$ cat src/rtl/dmem_pkg.sv
// Shared types for the two-requester data-memory arbiter: access commands, FSM state, captured request.
package dmem_pkg;

    localparam int unsigned DMEM_ADDR_W = 32;

    typedef enum logic [1:0] {
        CMD_BYTE = 2'b00,
        CMD_HALF = 2'b01,
        CMD_WORD = 2'b10,
        CMD_ILL  = 2'b11
    } cmd_e;

    typedef enum logic [1:0] {
        ST_IDLE   = 2'b00,
        ST_ACCESS = 2'b01,
        ST_RESP   = 2'b10
    } state_e;

    typedef struct packed {
        logic                   we;
        cmd_e                   cmd;
        logic [DMEM_ADDR_W-1:0] addr;
        logic [31:0]            wdata;
        logic                   id;
    } req_t;

    // Bytes touched by an access; 0 marks the illegal encoding.
    function automatic logic [2:0] cmd_size(input cmd_e cmd);
        case (cmd)
            CMD_BYTE: cmd_size = 3'd1;
            CMD_HALF: cmd_size = 3'd2;
            CMD_WORD: cmd_size = 3'd4;
            default:  cmd_size = 3'd0;
        endcase
    endfunction

endpackage

$ cat src/rtl/dmem_arbiter_rr_arb2.sv
// Two-way round-robin grant; combinational grant, pointer register moves on each accepted grant.
// Zero latency; grants nothing while en_i is low, a losing requester keeps priority for the next round.
module rr_arb2 (
    input  logic       clk,
    input  logic       resetn,
    input  logic [1:0] req_i,
    input  logic       en_i,
    input  logic       upd_i,
    output logic [1:0] gnt_o
);

    // ptr_q names the requester that wins when both are asking.
    logic ptr_q;
    logic ptr_d;

    always_comb begin
        gnt_o = 2'b00;
        if (en_i) begin
            if (req_i == 2'b11) begin
                gnt_o[ptr_q] = 1'b1;
            end else begin
                gnt_o = req_i;
            end
        end
    end

    always_comb begin
        ptr_d = ptr_q;
        if (upd_i && (gnt_o != 2'b00)) begin
            ptr_d = ~gnt_o[1];
        end
    end

    always_ff @(posedge clk) begin
        if (!resetn) begin
            ptr_q <= 1'b0;
        end else begin
            ptr_q <= ptr_d;
        end
    end

endmodule

$ cat src/rtl/dmem_arbiter.sv
// Shares one byte-addressable data memory between core (r0) and debug/loader (r1) ports.
// Accept at T, memory access at T+1, one-cycle response strobe at T+2; requesters wait on ready while busy.
module dmem_arbiter
    import dmem_pkg::*;
#(
    parameter int unsigned MEM_BYTES = 64,
    parameter int unsigned ADDR_W    = DMEM_ADDR_W
) (
    input  logic              clk,
    input  logic              resetn,
    input  logic              r0_valid,
    output logic              r0_ready,
    input  logic              r0_we,
    input  logic [1:0]        r0_cmd,
    input  logic [ADDR_W-1:0] r0_addr,
    input  logic [31:0]       r0_wdata,
    output logic              r0_rsp_valid,
    output logic [31:0]       r0_rsp_rdata,
    output logic              r0_rsp_err,
    input  logic              r1_valid,
    output logic              r1_ready,
    input  logic              r1_we,
    input  logic [1:0]        r1_cmd,
    input  logic [ADDR_W-1:0] r1_addr,
    input  logic [31:0]       r1_wdata,
    output logic              r1_rsp_valid,
    output logic [31:0]       r1_rsp_rdata,
    output logic              r1_rsp_err,
    output logic [ADDR_W-1:0] mem_write_address,
    output logic              mem_write_en,
    output logic [31:0]       mem_write_data,
    output logic [1:0]        mem_write_command,
    output logic [ADDR_W-1:0] mem_read_address,
    input  logic [31:0]       mem_read_data
);

    state_e            state_q;
    req_t              req_q;
    req_t              req_d;
    logic              err_q;
    logic              err_d;
    logic              wen_q;
    logic [ADDR_W-1:0] addr_d;
    logic [ADDR_W:0]   end_d;
    logic [1:0]        gnt;
    logic              accept;
    logic [31:0]       load_data;
    logic              r0_rsp_valid_q, r1_rsp_valid_q;
    logic              r0_rsp_err_q, r1_rsp_err_q;
    logic [31:0]       r0_rsp_rdata_q, r1_rsp_rdata_q;

    rr_arb2 u_rr_arb2 (
        .clk    (clk),
        .resetn (resetn),
        .req_i  ({r1_valid, r0_valid}),
        .en_i   (state_q == ST_IDLE),
        .upd_i  (accept),
        .gnt_o  (gnt)
    );

    assign accept   = gnt[0] | gnt[1];
    assign r0_ready = gnt[0];
    assign r1_ready = gnt[1];

    always_comb begin
        addr_d      = gnt[1] ? r1_addr : r0_addr;
        req_d.we    = gnt[1] ? r1_we : r0_we;
        req_d.cmd   = cmd_e'(gnt[1] ? r1_cmd : r0_cmd);
        req_d.addr  = DMEM_ADDR_W'(addr_d);
        req_d.wdata = gnt[1] ? r1_wdata : r0_wdata;
        req_d.id    = gnt[1];
        // One extra bit so an access wrapping past the top of the address space is out of range.
        end_d = {1'b0, addr_d} + (ADDR_W+1)'(cmd_size(req_d.cmd));
        err_d = (req_d.cmd == CMD_ILL) || (end_d > (ADDR_W+1)'(MEM_BYTES));
    end

    always_comb begin
        load_data = 32'd0;
        if (!req_q.we && !err_q) begin
            case (req_q.cmd)
                CMD_BYTE: load_data = {24'd0, mem_read_data[7:0]};
                CMD_HALF: load_data = {16'd0, mem_read_data[15:0]};
                default:  load_data = mem_read_data;
            endcase
        end
    end

    always_ff @(posedge clk) begin
        if (!resetn) begin
            state_q        <= ST_IDLE;
            req_q          <= '0;
            err_q          <= 1'b0;
            wen_q          <= 1'b0;
            r0_rsp_valid_q <= 1'b0;
            r0_rsp_err_q   <= 1'b0;
            r0_rsp_rdata_q <= 32'd0;
            r1_rsp_valid_q <= 1'b0;
            r1_rsp_err_q   <= 1'b0;
            r1_rsp_rdata_q <= 32'd0;
        end else begin
            case (state_q)
                ST_IDLE: begin
                    if (accept) begin
                        req_q   <= req_d;
                        err_q   <= err_d;
                        wen_q   <= req_d.we & ~err_d;
                        state_q <= ST_ACCESS;
                    end
                end
                ST_ACCESS: begin
                    wen_q <= 1'b0;
                    if (req_q.id) begin
                        r1_rsp_valid_q <= 1'b1;
                        r1_rsp_err_q   <= err_q;
                        r1_rsp_rdata_q <= load_data;
                    end else begin
                        r0_rsp_valid_q <= 1'b1;
                        r0_rsp_err_q   <= err_q;
                        r0_rsp_rdata_q <= load_data;
                    end
                    state_q <= ST_RESP;
                end
                ST_RESP: begin
                    r0_rsp_valid_q <= 1'b0;
                    r0_rsp_err_q   <= 1'b0;
                    r0_rsp_rdata_q <= 32'd0;
                    r1_rsp_valid_q <= 1'b0;
                    r1_rsp_err_q   <= 1'b0;
                    r1_rsp_rdata_q <= 32'd0;
                    state_q        <= ST_IDLE;
                end
                default: state_q <= ST_IDLE;
            endcase
        end
    end

    // Gated by resetn so a reset landing in ACCESS cancels the write on that same edge.
    assign mem_write_en      = wen_q & resetn;
    assign mem_write_address = ADDR_W'(req_q.addr);
    assign mem_read_address  = ADDR_W'(req_q.addr);
    assign mem_write_data    = req_q.wdata;
    assign mem_write_command = req_q.cmd;

    assign r0_rsp_valid = r0_rsp_valid_q;
    assign r0_rsp_err   = r0_rsp_err_q;
    assign r0_rsp_rdata = r0_rsp_rdata_q;
    assign r1_rsp_valid = r1_rsp_valid_q;
    assign r1_rsp_err   = r1_rsp_err_q;
    assign r1_rsp_rdata = r1_rsp_rdata_q;

endmodule

$ cat config.mk
export PLATFORM = ihp-sg13g2
export DESIGN_NAME = dmem_arbiter
export DESIGN_NICKNAME = d
export VERILOG_FILES = /design/src/rtl/dmem_pkg.sv /design/src/rtl/dmem_arbiter_rr_arb2.sv /design/src/rtl/dmem_arbiter.sv
export SDC_FILE = /design/constraint.sdc
export NUM_CORES = 1
export LEC_CHECK = 0
export ABC_AREA = 1
export BUFFER_PORTS_ARGS = -buffer_cell sg13g2_buf_2
export CORE_MARGIN = 20
export CORE_UTILIZATION = 56
export CTS_CLUSTER_DIAMETER = 80
export DETAILED_ROUTE_END_ITERATION = 8
export PLACE_DENSITY = 0.89
export SLEW_MARGIN = 20
export SYNTH_ARGS = -nofsm -noshare
export SYNTH_HDL_FRONTEND = slang
export SYNTH_HIERARCHICAL = 1
export SYNTH_SLANG_ARGS = --single-unit
$ cat constraint.sdc
create_clock -name clk -period 3.6 [get_ports clk]
set_input_delay 0.36 -clock clk [delete_from_list [all_inputs] [get_ports clk]]
set_output_delay 0.36 -clock clk [all_outputs]
set_load 0.005 [all_outputs]
Yosys cells after proc, flatten, opt, wreduce, memory -nomap -nowiden
Cells that the tools add are included.
{"block": "classes", "n_reduce_logical": 16, "eq_ne": 10, "mux": 27, "n_bitwise": 5, "add_sub_neg": 1, "order_cmp": 3}
{"cell": "$pmux 32 s2", "count": 3}
{"cell": "$mux 32", "count": 5}
{"cell": "$add 32x3->33", "count": 1}
{"cell": "$gt 33x7->1 const B", "count": 1}
{"cell": "$pmux 1 s2", "count": 5}
{"cell": "$pmux 3 s3", "count": 1}
{"cell": "$eq 2x2->1 const B", "count": 4}
{"cell": "$mux 2", "count": 4}
{"cell": "$reduce_and 2->1", "count": 4}
{"cell": "$mux 1", "count": 7}
{"cell": "$eq 2x1->1 const B", "count": 3}
{"cell": "$logic_not 2->1", "count": 3}
{"cell": "$ne 2x2->1 const B", "count": 3}
{"cell": "$reduce_bool 2->1", "count": 3}
{"cell": "$pmux 2 s2", "count": 1}
{"cell": "$logic_and 1x1->1", "count": 3}
{"cell": "$and 1x1->1", "count": 2}
{"cell": "$logic_not 1->1", "count": 2}
{"cell": "$lt 1x2->1 const B", "count": 1}
{"cell": "$not 1->1", "count": 2}
{"cell": "$demux 1 s1", "count": 1}
{"cell": "$ge 1x1->1 const B", "count": 1}
{"cell": "$logic_or 1x1->1", "count": 1}
{"cell": "$or 1x1->1", "count": 1}
{"block": "word_totals", "reg_bits": 141, "input_bits": 170}

Depth between registers and ports, before layout
Gate-level depths: netlist of run 1.
{"block": "depth", "depth_word": 16, "ltp_mapped": 24}

By module
Netlist of run 1, hierarchy kept.
{"module": "dmem_arbiter", "instances": 1, "area_per_inst_um2": 14875.8, "cells_per_inst": 1088, "seq_area_each_um2": 6858.4}
{"module": "rr_arb2", "instances": 1, "area_per_inst_um2": 161.5, "cells_per_inst": 14, "seq_area_each_um2": 49.0}

Worst setup path after synthesis of run 1
No wires, ideal clock.
{"block": "synth_timing", "kind": "input-to-reg", "startpoint": "input port r1_valid", "endpoint": "register wen_q", "t_arrival_ps": 2118, "path_stages": 19, "path_slack_ps": 1365, "cell_sequence": "nand2_2 -> a21oi_1 -> buf_16 -> buf_16 -> nand2_1 -> o21ai_1 -> buf_2 -> nand3_1 -> nand2_1 -> nand3_1 -> nor3_2 -> buf_8 -> nand4_1 -> xnor2_1 -> nor2_1 -> nand2_1 -> nor3_2 -> nand3_1 -> nand2_1"}
{"block": "synth_between", "elab_chain_cells": 13, "elab_cells_between_ends": 21, "cone_classes": "add/sub (1); order compare (1); eq/ne (5); mux (8); bitwise (3); reduce/logical (3)"}
{"element": "start: declaration", "line_no": "dmem_arbiter.sv:20", "source": "input logic r1_valid,"}
{"element": "$eq 2x2->1", "line_no": "dmem_arbiter_rr_arb2.sv:19", "source": "if (req_i == 2'b11) begin"}
{"element": "$mux 2 (*)", "line_no": "dmem_arbiter_rr_arb2.sv:19"}
{"element": "$mux 2 (*)", "line_no": "dmem_arbiter_rr_arb2.sv:18", "source": "if (en_i) begin"}
{"element": "named net r1_ready", "line_no": "dmem_arbiter.sv:21", "source": "output logic r1_ready,"}
{"element": "$mux 2", "line_no": "dmem_arbiter.sv:68", "source": "req_d.cmd = cmd_e'(gnt[1] ? r1_cmd : r0_cmd);"}
{"element": "$eq 2x2->1 (tied with other cells)", "line_no": "dmem_pkg.sv:29", "source": "case (cmd)"}
{"element": "$pmux 3 s3", "line_no": "dmem_pkg.sv:29"}
{"element": "$add 32x3->33", "line_no": "dmem_arbiter.sv:73", "source": "end_d = {1'b0, addr_d} + (ADDR_W+1)'(cmd_size(req_d.cmd));"}
{"element": "$gt 33x7->1", "line_no": "dmem_arbiter.sv:74", "source": "err_d = (req_d.cmd == CMD_ILL) || (end_d > (ADDR_W+1)'(MEM_BYTES));"}
{"element": "$logic_or 1x1->1", "line_no": "dmem_arbiter.sv:74"}
{"element": "$not 1->1", "line_no": "dmem_arbiter.sv:106", "source": "wen_q <= req_d.we & ~err_d;"}
{"element": "$and 1x1->1", "line_no": "dmem_arbiter.sv:106"}
{"element": "$mux 1", "line_no": "dmem_arbiter.sv:103", "source": "if (accept) begin"}
{"element": "$pmux 1 s2", "line_no": "dmem_arbiter.sv:101", "source": "case (state_q)"}
{"element": "end signal: assignment", "line_no": "dmem_arbiter.sv:106"}
{"element": "end: declaration", "line_no": "dmem_arbiter.sv:42", "source": "logic wen_q;"}
Mark *: on every way through the listed nets, which the timed path passes. The rest lies on a longest branch. The select of a mux whose other input is x is not followed.
A chain may end at the register's enable or synchronous reset.

Final worst setup path of run 1
{"block": "layout_timing", "startpoint": "register state_q[0]", "endpoint": "register wen_q"}
{"block": "layout_between", "elab_chain_cells": 12, "elab_cells_between_ends": 22, "cone_classes": "add/sub (1); order compare (1); eq/ne (5); mux (7); bitwise (3); reduce/logical (5)"}
{"element": "start: declaration", "line_no": "dmem_arbiter.sv:37", "source": "state_e state_q;"}
{"element": "start signal: assignment", "line_no": "dmem_arbiter.sv:90", "source": "state_q <= ST_IDLE;"}
{"element": "start signal: assignment", "line_no": "dmem_arbiter.sv:107", "source": "state_q <= ST_ACCESS;"}
{"element": "start signal: assignment", "line_no": "dmem_arbiter.sv:121", "source": "state_q <= ST_RESP;"}
{"element": "$logic_not 2->1", "line_no": "dmem_arbiter.sv:56, dmem_arbiter.sv:101"}
{"element": "$mux 2", "line_no": "dmem_arbiter_rr_arb2.sv:18"}
{"element": "$mux 2", "line_no": "dmem_arbiter.sv:68"}
{"element": "$eq 2x2->1 (tied with other cells)", "line_no": "dmem_pkg.sv:29"}
{"element": "$pmux 3 s3", "line_no": "dmem_pkg.sv:29"}
{"element": "$add 32x3->33", "line_no": "dmem_arbiter.sv:73"}
{"element": "$gt 33x7->1", "line_no": "dmem_arbiter.sv:74"}
{"element": "$logic_or 1x1->1", "line_no": "dmem_arbiter.sv:74"}
{"element": "$not 1->1", "line_no": "dmem_arbiter.sv:106"}
{"element": "$and 1x1->1", "line_no": "dmem_arbiter.sv:106"}
{"element": "$mux 1", "line_no": "dmem_arbiter.sv:103"}
{"element": "$pmux 1 s2", "line_no": "dmem_arbiter.sv:101"}
Parallel ways exist; a longest one is shown, timed or not. The select of a mux whose other input is x is not followed.

==> results of run 1 <==
stage by stage:
step	utilization (%)	cell area, sq um	total power, W	hold slack [ns]	std cells
after floorplan	-	16000	0.00306	0.272	1241
after global placement	70.9	18400	0.00340	0.288	1505
after global routing	77.0	20000	0.00552	0.165	1567
after detailed placement	70.9	18400	0.00343	0.293	1505
final	77.0	20000	0.00532	0.186	1567
after CTS	77.0	20000	0.00533	0.164	1567
logic make-up (layout without fill, tap and decap cells):
group / Yosys count / after routing
DFF: 141 / 141
xor gates and xnor gates: 12 / 12
AOI/OAI and AO/OA: 282 / 282
muxes: 1 / 1
other: 2 / 141
and+or+nand+nor: 420 / 420
buffers and inverters: 244 / 570
worst max-delay path by stage:
stage                from  endpoint  slack (ns)  cells past startpoint
2_1_floorplan    r1_valid     wen_q        1.36                     19
3_3_place_gp     r1_valid     wen_q        0.83                     19
3_5_place_dp     r1_valid     wen_q        0.71                     20
4_1_cts        state_q[0]     err_q        0.70                     20
5_1_grt        state_q[0]     err_q        0.43                     20
6_report       state_q[0]     wen_q        0.61                     20
layout by cell type (no fill, tap or decap):
master and count:
a21oi_2 1, nor4_2 1, xor2_1 1, nand3b_1 2
o21ai_1 101, nor3_1 6, inv_2 3, buf_8 33
xnor2_1 11, tiehi 141, nand4_1 6, nand3_1 57
nand2b_1 44, buf_16 16, nand2_1 131, inv_1 88
and2_1 1, and3_1 4, a21oi_1 169, nand2b_2 2
inv_4 1, buf_1 90, nand2_2 9, mux2_1 1
nor3_2 5, buf_2 339, a22oi_1 11, dfrbpq_1 141
nor2b_2 2, nor2_2 12, nor2_1 91, nor2b_1 47
registers in the layout, summed over array words and instances (netlist names):
| register | count |
|---|---|
| u_rr_arb2/ptr_q | 1 |
| r1_rsp_valid | 1 |
| r1_rsp_err | 1 |
| r0_rsp_rdata | 32 |
| state_q | 2 |
| err_q | 1 |
| mem_write_command | 2 |
| mem_write_data | 32 |
| r1_rsp_rdata | 32 |
| mem_read_address | 32 |
| req_q | 2 |
| wen_q | 1 |
| r0_rsp_err | 1 |
| r0_rsp_valid | 1 |
routing by layer:
metal   vias up  routed length, um  track usage (%)
Metal1     4397                  -                -
Metal5        -                  0                0
Metal4        0               1170           0.0741
Metal2     3759              21100             31.4
Metal3      215              16100             18.0
layout make-up:
type / count / area [sq um] / area share, %
Clock buffer: 49 / 1500 / 7.52
Clock inverter: 13 / 70.8 / 0.354
Inverter: 79 / 441 / 2.20
Multi-Input combinational cell: 715 / 6320 / 31.6
Sequential cell: 141 / 6910 / 34.5
Tie cell: 141 / 1020 / 5.12
Timing Repair Buffer: 429 / 3730 / 18.6
power breakdown:
| part | switching, W | internal, W | total [W] |
|---|---|---|---|
| registers | 0.0000888 | 0.00241 | 0.00250 |
| clock network | 0.000570 | 0.00133 | 0.00190 |
| logic | 0.000546 | 0.000376 | 0.000923 |
worst reg2reg max path: cells and delay by family (launching register included):
family / cells / stage delay [ns]
AOI/OAI and AO/OA: 2 / 0.49
and+or+nand+nor: 17 / 1.97
buffers and inverters: 1 / 0.23
DFF: 1 / 0.18
==> summary.txt, run 1 <==
Clock tree
  • CTS tree: built
  • CTS clk-pin slew, worst paths: 0.03 ns
  • Num CTS Buffers: 49
  • CTS Hold Bufs: 0
  • Clock sinks: 141
  • Clock Latency Late Sink: 0.37 ns
  • CTS max path bufs: 3
  • CTS resizes: 0
  • CTS root buf: buf_8
  • Post-CTS Setup Bufs: 0
  • Clock H-tree levels: 5

Drt
  • Vias/cell: 5.34
  • DRT Pass-1 Iters: 4
  • Overall routed net length: 38.4 mm
  • Routed WL per cell: 24.5 um
  • Detailed-route DRC error count: 0
  • Antenna Nets Post-Route: 0
  • Vias: 8371
  • DRT iter0 DRCs: 482

Floorplan
  • I/O pins: 339
  • Core outline area: 26000 sq um
  • Site Rows: 42
  • DIE WIDTH: 204 um
  • Initial core utilization: 57.9%
  • Die height: 204 um
  • Die footprint: 41600 sq um
  • Tap cell count: 0

Min path
  • Worst-case hold path end point: r0_rsp_rdata[4]
  • Min-delay worst type: input pin to flop
  • Hold Path Origin: mem_read_data[4]
  • Worst hold path stage count: 3

Power
  • VDD IR max: 8.04 mV
  • LEAKAGE: 511 nW
  • PD cells: 266 nW/um^2

Critical path
  • Worst path arrival time: 3.24 ns
  • Critical Path Most Common Cell: nor2_2
  • Worst path required time: 3.85 ns
  • Top cell family by delay on the critical path: simple AND/OR/NAND/NOR gates
  • Crit path max-delay cell type: a21oi_1
  • Buf/Inv on CP: 1
  • Worst-path cell chain: nor2_1 -> nand2_2 -> a21oi_1 -> buf_1 -> nand2_1 -> o21ai_1 -> nand3_1 -> nor3_2 -> nand2_2 -> nor2_2 -> nand3_1 -> nor2_2 -> nor2_1 -> nor2_2 -> nand2_2 -> nor2_2 -> nand2_1 -> nor2_2 -> nand3_1 -> nand2_1
  • Reg2reg setup slack: 0.61 ns
  • Critical path peak fanout: 8
  • Register-to-Register Path Depth: 20
  • Crit. End Element: flop
  • CP max stage delay: 0.32 ns
  • FF-to-FF End: wen_q
  • Worst r2r src: state_q[0]
  • Crit path kind: flop to flop
  • Worst Setup Start Kind: flop

Placement
  • Port Buffer Count: 338
  • Dpl hpwl: 31.5 mm
  • Placer Congestion: 0.613
  • Post-Place Setup Slack: 0.707 ns

Synth
  • Synth area leaders: dfrbpq_1 (46%), a21oi_1 (10%), buf_1 (7.4%), nand2_1 (6.3%), o21ai_1 (6.1%)
  • Cell taking the most area after synthesis: dfrbpq_1
  • Most frequent cell after synthesis: a21oi_1
  • Post-synth top area share: 45.9%
  • Top_reg_cell synth: dfrbpq_1
  • Synth top cells by count: a21oi_1 (169), buf_1 (154), dfrbpq_1 (141)
  • Post-synthesis compound-gate area fraction: 17.2%
  • Yosys reg bits: 141
  • Xor and xnor area share after synthesis: 1.16%
  • Instance count of the mapped netlist: 1102
  • Cell area after synthesis: 15000 sq um
  • Synth cell types: 33
  • Largest family of logic cells by synthesized area: simple AND/OR/NAND/NOR gates
  • Post-synthesis mux area share: 0.121%
  • YS warnings: 4
  • Simple-gate share of the synthesized area: 23.6%
  • Seq/Total Area, Yosys: 45.9%
  • Average size of a mapped cell: 13.6 sq um

Timing
  • Final Hold Viols: 0
  • Pins over their fanout limit: 1
  • Skew final: 0.00655 ns
  • Fmax: 334 MHz
  • Min Tclk post-route: 2.99 ns
  • Final Cycle Share: 83.1%
  • Setup TNS Final: 0 ns
  • Slew Limit Fails: 0
  • # setup viols final: 0
  • Final worst slack: 0.608 ns
  • Relative slew slack: 84.4%
  • RSZ-0062 raised after global routing: false
  • Worst-margin pin slew: 0.392 ns

Finish
  • Final net count: 1726
  • Syn-to-layout area delta: 33.0%
  • Ant diodes: 0
  • # fillers: 1186
  • Fraction of layout cells with a size suffix above 1: 27.1%

Status
  • Failing checks: fanout limit
  • Outcome: complete, but fails checks

Global route
  • Vias in the first global route: 8472
  • Initial antenna violation count: 0
  • Global Route Usage Sum: 12.0%
  • First-pass GRT wire length: 57.9 mm
  • Pin count of the biggest net entering global routing: 17
  • Total gr overflow: 0

Flow run
  • Max Cap Viol: 0
Note: power is estimated with default switching activity, not from simulation.
==> inputs of run 2 (changes only) <==
Settings changed: CORE_UTILIZATION 56 to 52, PLACE_DENSITY 0.89 to 0.83.
Clock period 3.6 ns to 3.1 ns, I/O delays scaled along.
==> run 2 against run 1 <==
  * The run still ends with fanout limit unresolved
  * Design area up 0.10%
  * Routed wire length is 1.4% higher
  * Die area rose by 6.2%
  * Via count barely moved
  * Combinational power rose by 16%
  * Largest cell class unchanged
  * Sequential power rose by 16%
  * Maximum frequency increased by 7.0%
  * Clock skew shrank 0.0013 ns
  * Core utilization shrank 5.9 points
==> summary.txt, run 2 (synthesized netlist as in run 1, its figures left out) <==
Clock tree
  • CTS clk-pin slew, worst paths: 0.03 ns (about the same)
  • Post-CTS Setup Bufs: 0 (unchanged)
  • Clock sinks: 141 (unchanged)
  • CTS tree: built
  • CTS root buf: buf_8
  • CTS max path bufs: 3 (unchanged)
  • Clock Latency Late Sink: 0.37 ns (about the same)
  • Num CTS Buffers: 49 (unchanged)
  • Clock H-tree levels: 5 (unchanged)

Timing
  • Final worst slack: 0.303 ns (-0.305 ns)
  • Fmax: 358 MHz (+7.0%)
  • Relative slew slack: 83.9% (-0.48 points)
  • Final Cycle Share: 90.2% (+7.1 points)
  • Skew final: 0.00527 ns (-0.00128 ns)
  • Hold_ws: 0.138 ns (-0.0475 ns)
  • RSZ-0062 raised after global routing: false
  • Final Hold Viols: 0 (unchanged)
  • Setup TNS Final: 0 ns (unchanged)
  • Worst-margin pin slew: 0.404 ns (+0.0121 ns)
  • Slew Limit Fails: 0 (unchanged)
  • Pins over their fanout limit: 1 (unchanged)
  • # setup viols final: 0 (unchanged)
  • Min Tclk post-route: 2.80 ns (-0.195 ns)

Min path
  • Min-delay worst type: input pin to flop
  • Hold Path Origin: mem_read_data[6]
  • Worst hold path stage count: 3 (unchanged)

Finish
  • Post-route design area: 20000 sq um (+0.10%)
  • FF/Latch Area: 6910 sq um (unchanged)
  • Area of the multi-input gates: 6330 sq um (about the same)
  • Commonest non-fill, non-tap cells in the layout: buf_2 (339), a21oi_1 (168), dfrbpq_1 (141), tiehi (141), nand2_1 (131)
  • Final net count: 1728 (+0.12%)
  • Most common cell after layout, fill and taps aside: buf_2
  • # fillers: 1343 (+13%)
  • Fraction of layout cells with a size suffix above 1: 27.1% (+0.029 points)
  • Ant diodes: 0 (unchanged)
  • Syn-to-layout area delta: 33.1%

Critical path
  • Critical path peak fanout: 8 (unchanged)
  • Crit path max-delay cell type: nand3_1
  • Worst path required time: 3.35 ns (-0.50 ns)
  • Critical Path Most Common Cell: nand3_1
  • Critical path launch point: state_q[0]
  • Worst-path cell chain: nor2_1 -> nand2_2 -> a21oi_2 -> buf_1 -> buf_2 -> nand2_1 -> o21ai_1 -> nand3_1 -> nor3_2 -> nand2_2 -> nor2_2 -> nand3_1 -> nor2b_2 -> nand2_1 -> xnor2_1 -> nand3_1 -> nor2_2 -> nand3_1 -> nand2_1
  • Crit. End Element: flop
  • Worst Setup Start Kind: flop
  • Register-to-Register Path Depth: 19 (-5.0%)
  • Reg2reg setup slack: 0.30 ns (-0.31 ns)
  • Worst path arrival time: 3.04 ns (-0.20 ns)
  • CP max stage delay: 0.30 ns (-0.02 ns)
  • Crit path kind: flop to flop
  • Worst r2r src: state_q[0]

Floorplan
  • DIE WIDTH: 210 um (+3.0%)
  • I/O pins: 339 (unchanged)
  • Site Rows: 44 (+4.8%)
  • Die height: 210 um (+3.0%)
  • Initial core utilization: 53.4% (-4.5 points)
  • Core outline area: 28200 sq um (+8.4%)
  • Tap cell count: 0 (unchanged)
  • Die footprint: 44100 sq um (+6.2%)

Drt
  • Vias: 8365 (-0.072%)
  • Vias/cell: 5.33 (-0.20%)
  • Antenna Nets Post-Route: 0 (unchanged)
  • Detailed-route DRC error count: 0 (unchanged)
  • DRT Pass-1 Iters: 5 (+1)
  • Overall routed net length: 38.9 mm (+1.4%)
  • DRT iter0 DRCs: 378 (-22%)
  • Routed WL per cell: 24.8 um (+1.2%)

Power
  • LEAKAGE: 648 nW (+27%)
  • PD cells: 309 nW/um^2 (+16%)
  • Total design power: 0.00619 W (+16%)
  • VDD IR max: 9.93 mV (+24%)

Placement
  • Placer Congestion: 0.623 (+1.6%)
  • Dpl hpwl: 31.8 mm (+0.87%)
  • Port Buffer Count: 338 (unchanged)
  • Post-Place Cell Area: 18400 sq um (about the same)
  • Post-Place Setup Slack: 0.232 ns (-0.475 ns)

Global route
  • First-pass GRT wire length: 58.4 mm (+0.93%)
  • Global Route Usage Sum: 11.5% (-0.50 points)
  • Pin count of the biggest net entering global routing: 17 (unchanged)
  • Initial antenna violation count: 0 (unchanged)
  • Vias in the first global route: 8507 (+0.41%)
  • Total gr overflow: 0 (unchanged)

Flow run
  • Max Cap Viol: 0 (unchanged)

Status
  • Failing checks: fanout limit
  • Outcome: complete, but fails checks
==> run 2: cell count changes in the layout (fill, tap and decap cells not counted) <==
| cell | change |
|---|---|
| buf_1 | +2 |
| a21oi_1 | -1 |
| a21oi_2 | +1 |
==> run 2: power by group <==
group | switching, W | internal (W)
sequential | 0.000102 | 0.00280
combinational | 0.000634 | 0.000438
clock | 0.000672 | 0.00154
total | 0.00141 | 0.00478
==> run 2: final timing paths <==
path | endpoint
worst max-delay path | wen_q
worst min-delay path | r0_rsp_rdata[6]
worst max register to register | wen_q
worst min register to register | mem_read_address[21]
==> run 2: timing repair <==
| action | 4_1_cts | 5_1_grt |
|---|---|---|
| endpoints found under the setup margin | 0 | 1 |
| hold buffers | 0 | 0 |
| resized for setup | 0 | 1 |
==> run 2: critical path: cells and delay by family, from the launching register on <==
kind | cells | cell delay [ns]
AND/OR/NAND/NOR | 14 | 1.77
buffers and inverters | 2 | 0.35
AO/OA/AOI/OAI | 2 | 0.30
flip-flops | 1 | 0.19
XOR/XNOR | 1 | 0.09
==> run 2: per-layer routing <==
metal / wire, um / vias up / track usage [%]
Metal4: 1450 / 2 / 0.351
Metal2: 20900 / 3753 / 29.7
Metal5: 13 / - / 0
Metal1: - / 4396 / -
Metal3: 16600 / 214 / 17.4
==> run 2: layout make-up <==
| type | instances | share of cell area (%) |
|---|---|---|
| repair buffers | 431 | 18.7 |
| multi-input cells | 715 | 31.6 |
| clock buffers | 49 | 7.51 |
| tie cells | 141 | 5.11 |
| flip-flops and latches | 141 | 34.5 |
| clock inverters | 13 | 0.354 |
| inverters | 79 | 2.20 |
==> run 2: through the flow <==
stage | util (%) | std cells
global placement | 65.4 | 1507
CTS | 71.0 | 1569
detailed placement | 65.4 | 1507
global route | 71.0 | 1569
floorplan | - | 1241
finish | 71.0 | 1569
==> inputs of run 3 (changes only) <==
Settings changed: SETUP_SLACK_MARGIN from default to 0.5.
==> run 3 against run 2 <==
  * The run still ends with fanout limit unresolved
  * Clock-buffer cell count unchanged
  * Hold slack improved by 0.0011 ns
  * Routed wire length rose by 1.8%
  * Clock skew about the same
  * Setup slack improved by 0.25 ns
  * First-iteration DRC count up 37%
  * Design area increased by 1.2%
  * Register-to-register slack better by 0.25 ns
  * Core utilization grew 0.84 points
  * Power rose by 0.28%
  * Combinational power about the same
  * Flip-flop and latch count stayed put
  * Largest cell class unchanged
==> summary.txt, run 3 (synthesized netlist as in run 1, its figures left out) <==
Critical path
  • Worst path required time: 3.34 ns (about the same)
  • Buf/Inv on CP: 4 (+2)
  • Crit path kind: flop to flop
  • Worst path arrival time: 2.80 ns (-0.24 ns)
  • CP max stage delay: 0.23 ns (-0.07 ns)
  • Crit path max-delay cell type: nand4_1
  • Top cell family by delay on the critical path: simple AND/OR/NAND/NOR gates
  • Worst-path cell chain: nor2_2 -> nand2_2 -> a21oi_2 -> buf_8 -> buf_2 -> buf_4 -> nand2_1 -> o21ai_1 -> nand3_1 -> nor3_2 -> nand2_2 -> nor2_2 -> buf_1 -> nand4_1 -> nor2_2 -> nand2b_1 -> nand3_1 -> nor2_2 -> nand3_1 -> nand2_1
  • Crit. End Element: flop
  • Critical path peak fanout: 8 (unchanged)
  • Reg2reg setup slack: 0.55 ns (+0.25 ns)
  • Worst Setup Start Kind: flop
  • Critical Path Most Common Cell: nor2_2

Timing
  • Relative slew slack: 86.4% (+2.5 points)
  • Setup TNS Final: 0 ns (unchanged)
  • # setup viols final: 0 (unchanged)
  • Worst-margin pin slew: 0.341 ns (-0.0635 ns)
  • Fmax: 392 MHz (+9.6%)
  • Skew final: 0.00524 ns (-0.0000325 ns)
  • Min Tclk post-route: 2.55 ns (-0.246 ns)
  • RSZ-0062 raised after global routing: false
  • Slew Limit Fails: 0 (unchanged)
  • Final Hold Viols: 0 (unchanged)
  • Final Cycle Share: 82.3% (-7.9 points)
  • Pins over their fanout limit: 1 (unchanged)

Placement
  • Port Buffer Count: 338 (unchanged)
  • Dpl hpwl: 31.8 mm (unchanged)
  • Placer Congestion: 0.623 (unchanged)

Global route
  • Metal2 usage: 29.7% (+0.040 points)
  • Vias in the first global route: 8553 (+0.54%)
  • Busiest grt layer: Metal2
  • Routing usage on Metal4: 0.411% (+0.060 points)
  • Initial antenna violation count: 0 (unchanged)
  • First-pass GRT wire length: 58.6 mm (+0.34%)
  • Metal3 usage: 17.4% (+0.046 points)
  • Global Route Usage Sum: 11.5% (+0.035 points)
  • Total gr overflow: 0 (unchanged)
  • Pin count of the biggest net entering global routing: 17 (unchanged)

Floorplan
  • DIE WIDTH: 210 um (unchanged)
  • Site Rows: 44 (unchanged)
  • Core outline area: 28200 sq um (unchanged)
  • I/O pins: 339 (unchanged)
  • Die footprint: 44100 sq um (unchanged)
  • Initial core utilization: 53.4% (unchanged)
  • Tap cell count: 0 (unchanged)
  • Die height: 210 um (unchanged)

Power
  • Sw Share: 22.8% (+0.049 points)
  • VDD IR max: 10.2 mV (+2.3%)
  • Int Pwr: 0.00479 W (+0.22%)
  • Clock network power share: 35.7% (about the same)
  • Sequential power share: 46.8% (about the same)
  • Net switching power: 0.00141 W (+0.50%)
  • Total design power: 0.00621 W (+0.28%)
  • LEAKAGE: 640 nW (-1.2%)
  • Combinational Power Share: 17.5% (+0.2 points)
  • PD cells: 306 nW/um^2 (-0.89%)

Status
  • Outcome: complete, but fails checks
  • Failing checks: fanout limit

Clock tree
  • Num CTS Buffers: 49 (unchanged)
  • CTS clk-pin slew, worst paths: 0.03 ns (about the same)
  • Clock H-tree levels: 5 (unchanged)
  • Clock Latency Late Sink: 0.37 ns (about the same)
  • Clock sinks: 141 (unchanged)
  • CTS max path bufs: 3 (unchanged)
  • CTS root buf: buf_8
  • CTS tree: built

Finish
  • Final net count: 1754 (+1.5%)
  • Most common cell after layout, fill and taps aside: buf_2
  • Commonest non-fill, non-tap cells in the layout: buf_2 (345), a21oi_1 (168), dfrbpq_1 (141), tiehi (141), nand2_1 (131)
  • # fillers: 1311 (-2.4%)
  • Ant diodes: 0 (unchanged)
  • Syn-to-layout area delta: 34.7%
  • Fraction of layout cells with a size suffix above 1: 27.3% (+0.25 points)

Drt
  • Vias: 8510 (+1.7%)
  • Detailed-route DRC error count: 0 (unchanged)
  • Vias/cell: 5.34 (about the same)
  • Antenna Nets Post-Route: 0 (unchanged)
  • Overall routed net length: 39.6 mm (+1.8%)
  • Routed WL per cell: 24.9 um (+0.10%)
  • DRT Pass-1 Iters: 4 (-1)
  • DRT iter0 DRCs: 516 (+37%)

Flow run
  • Max Cap Viol: 0 (unchanged)

Min path
  • Min-delay worst type: input pin to flop
==> run 3: routing by layer <==
metal | vias to the layer above | routed length (um)
Metal2 | 3789 | 21100
Metal1 | 4451 | -
Metal3 | 264 | 16800
Metal5 | - | 14
Metal4 | 6 | 1740
==> run 3: worst paths after layout <==
path	end	start	depth (start not counted)
worst max-delay path	wen_q	state_q[0]	20
worst min-delay path	r0_rsp_rdata[6]	mem_read_data[6]	3
worst min register to register	mem_read_address[21]	mem_read_address[21]	2
worst max register to register	wen_q	state_q[0]	20
==> run 3: power by group through the flow <==
stage / registers [W] / clock network [W] / logic, W
after global routing: 0.00292 / 0.00233 / 0.00121
after CTS: 0.00291 / 0.00223 / 0.00108
after global placement: 0.00292 / 0 / 0.00104
final: 0.00290 / 0.00221 / 0.00109
after detailed placement: 0.00292 / 0 / 0.00106
after floorplan: 0.00288 / 0 / 0.000672
==> run 3: area by class of cell <==
type                    count  area [sq um]  area share [%]
flip-flops and latches    141          6910            34.1
tie cells                 141          1020            5.05
repair buffers            457          3970            19.6
clock inverters            13          70.8           0.349
inverters                  79           441            2.18
multi-input cells         715          6330            31.3
clock buffers              49          1500            7.43
==> run 3: worst register-to-register path: stages (launching register included) <==
cell and delay (ns):
dfrbpq_1 0.20, nor2_2 0.10, nand2_2 0.09, a21oi_2 0.09, buf_8 0.10, buf_2 0.11, buf_4 0.12, nand2_1 0.05
o21ai_1 0.09, nand3_1 0.19, nor3_2 0.17, nand2_2 0.10, nor2_2 0.12, buf_1 0.13, nand4_1 0.23, nor2_2 0.13
nand2b_1 0.09, nand3_1 0.13, nor2_2 0.08, nand3_1 0.07, nand2_1 0.04
==> run 3: stage by stage <==
| stage | hold slack, ns | area [sq um] | cells | setup slack [ns] | utilization (%) |
|---|---|---|---|---|---|
| final | 0.139 | 20300 | 1595 | 0.549 | 71.9 |
| after global routing | 0.111 | 20300 | 1595 | 0.362 | 71.9 |
| after CTS | 0.112 | 20100 | 1575 | 0.553 | 71.3 |
| after detailed placement | 0.290 | 18400 | 1507 | 0.232 | 65.4 |
| after global placement | 0.287 | 18400 | 1507 | 0.426 | 65.4 |
| after floorplan | 0.272 | 16000 | 1241 | 0.882 | - |
==> run 3: what timing repair did <==
action                                  4_1_cts  5_1_grt
endpoints found under the hold margin         0        0
setup buffers                                 6       20
hold buffers                                  0        0
gates resized for setup                       1        8
pin swaps                                     1       12
endpoints found under the setup margin        2        2
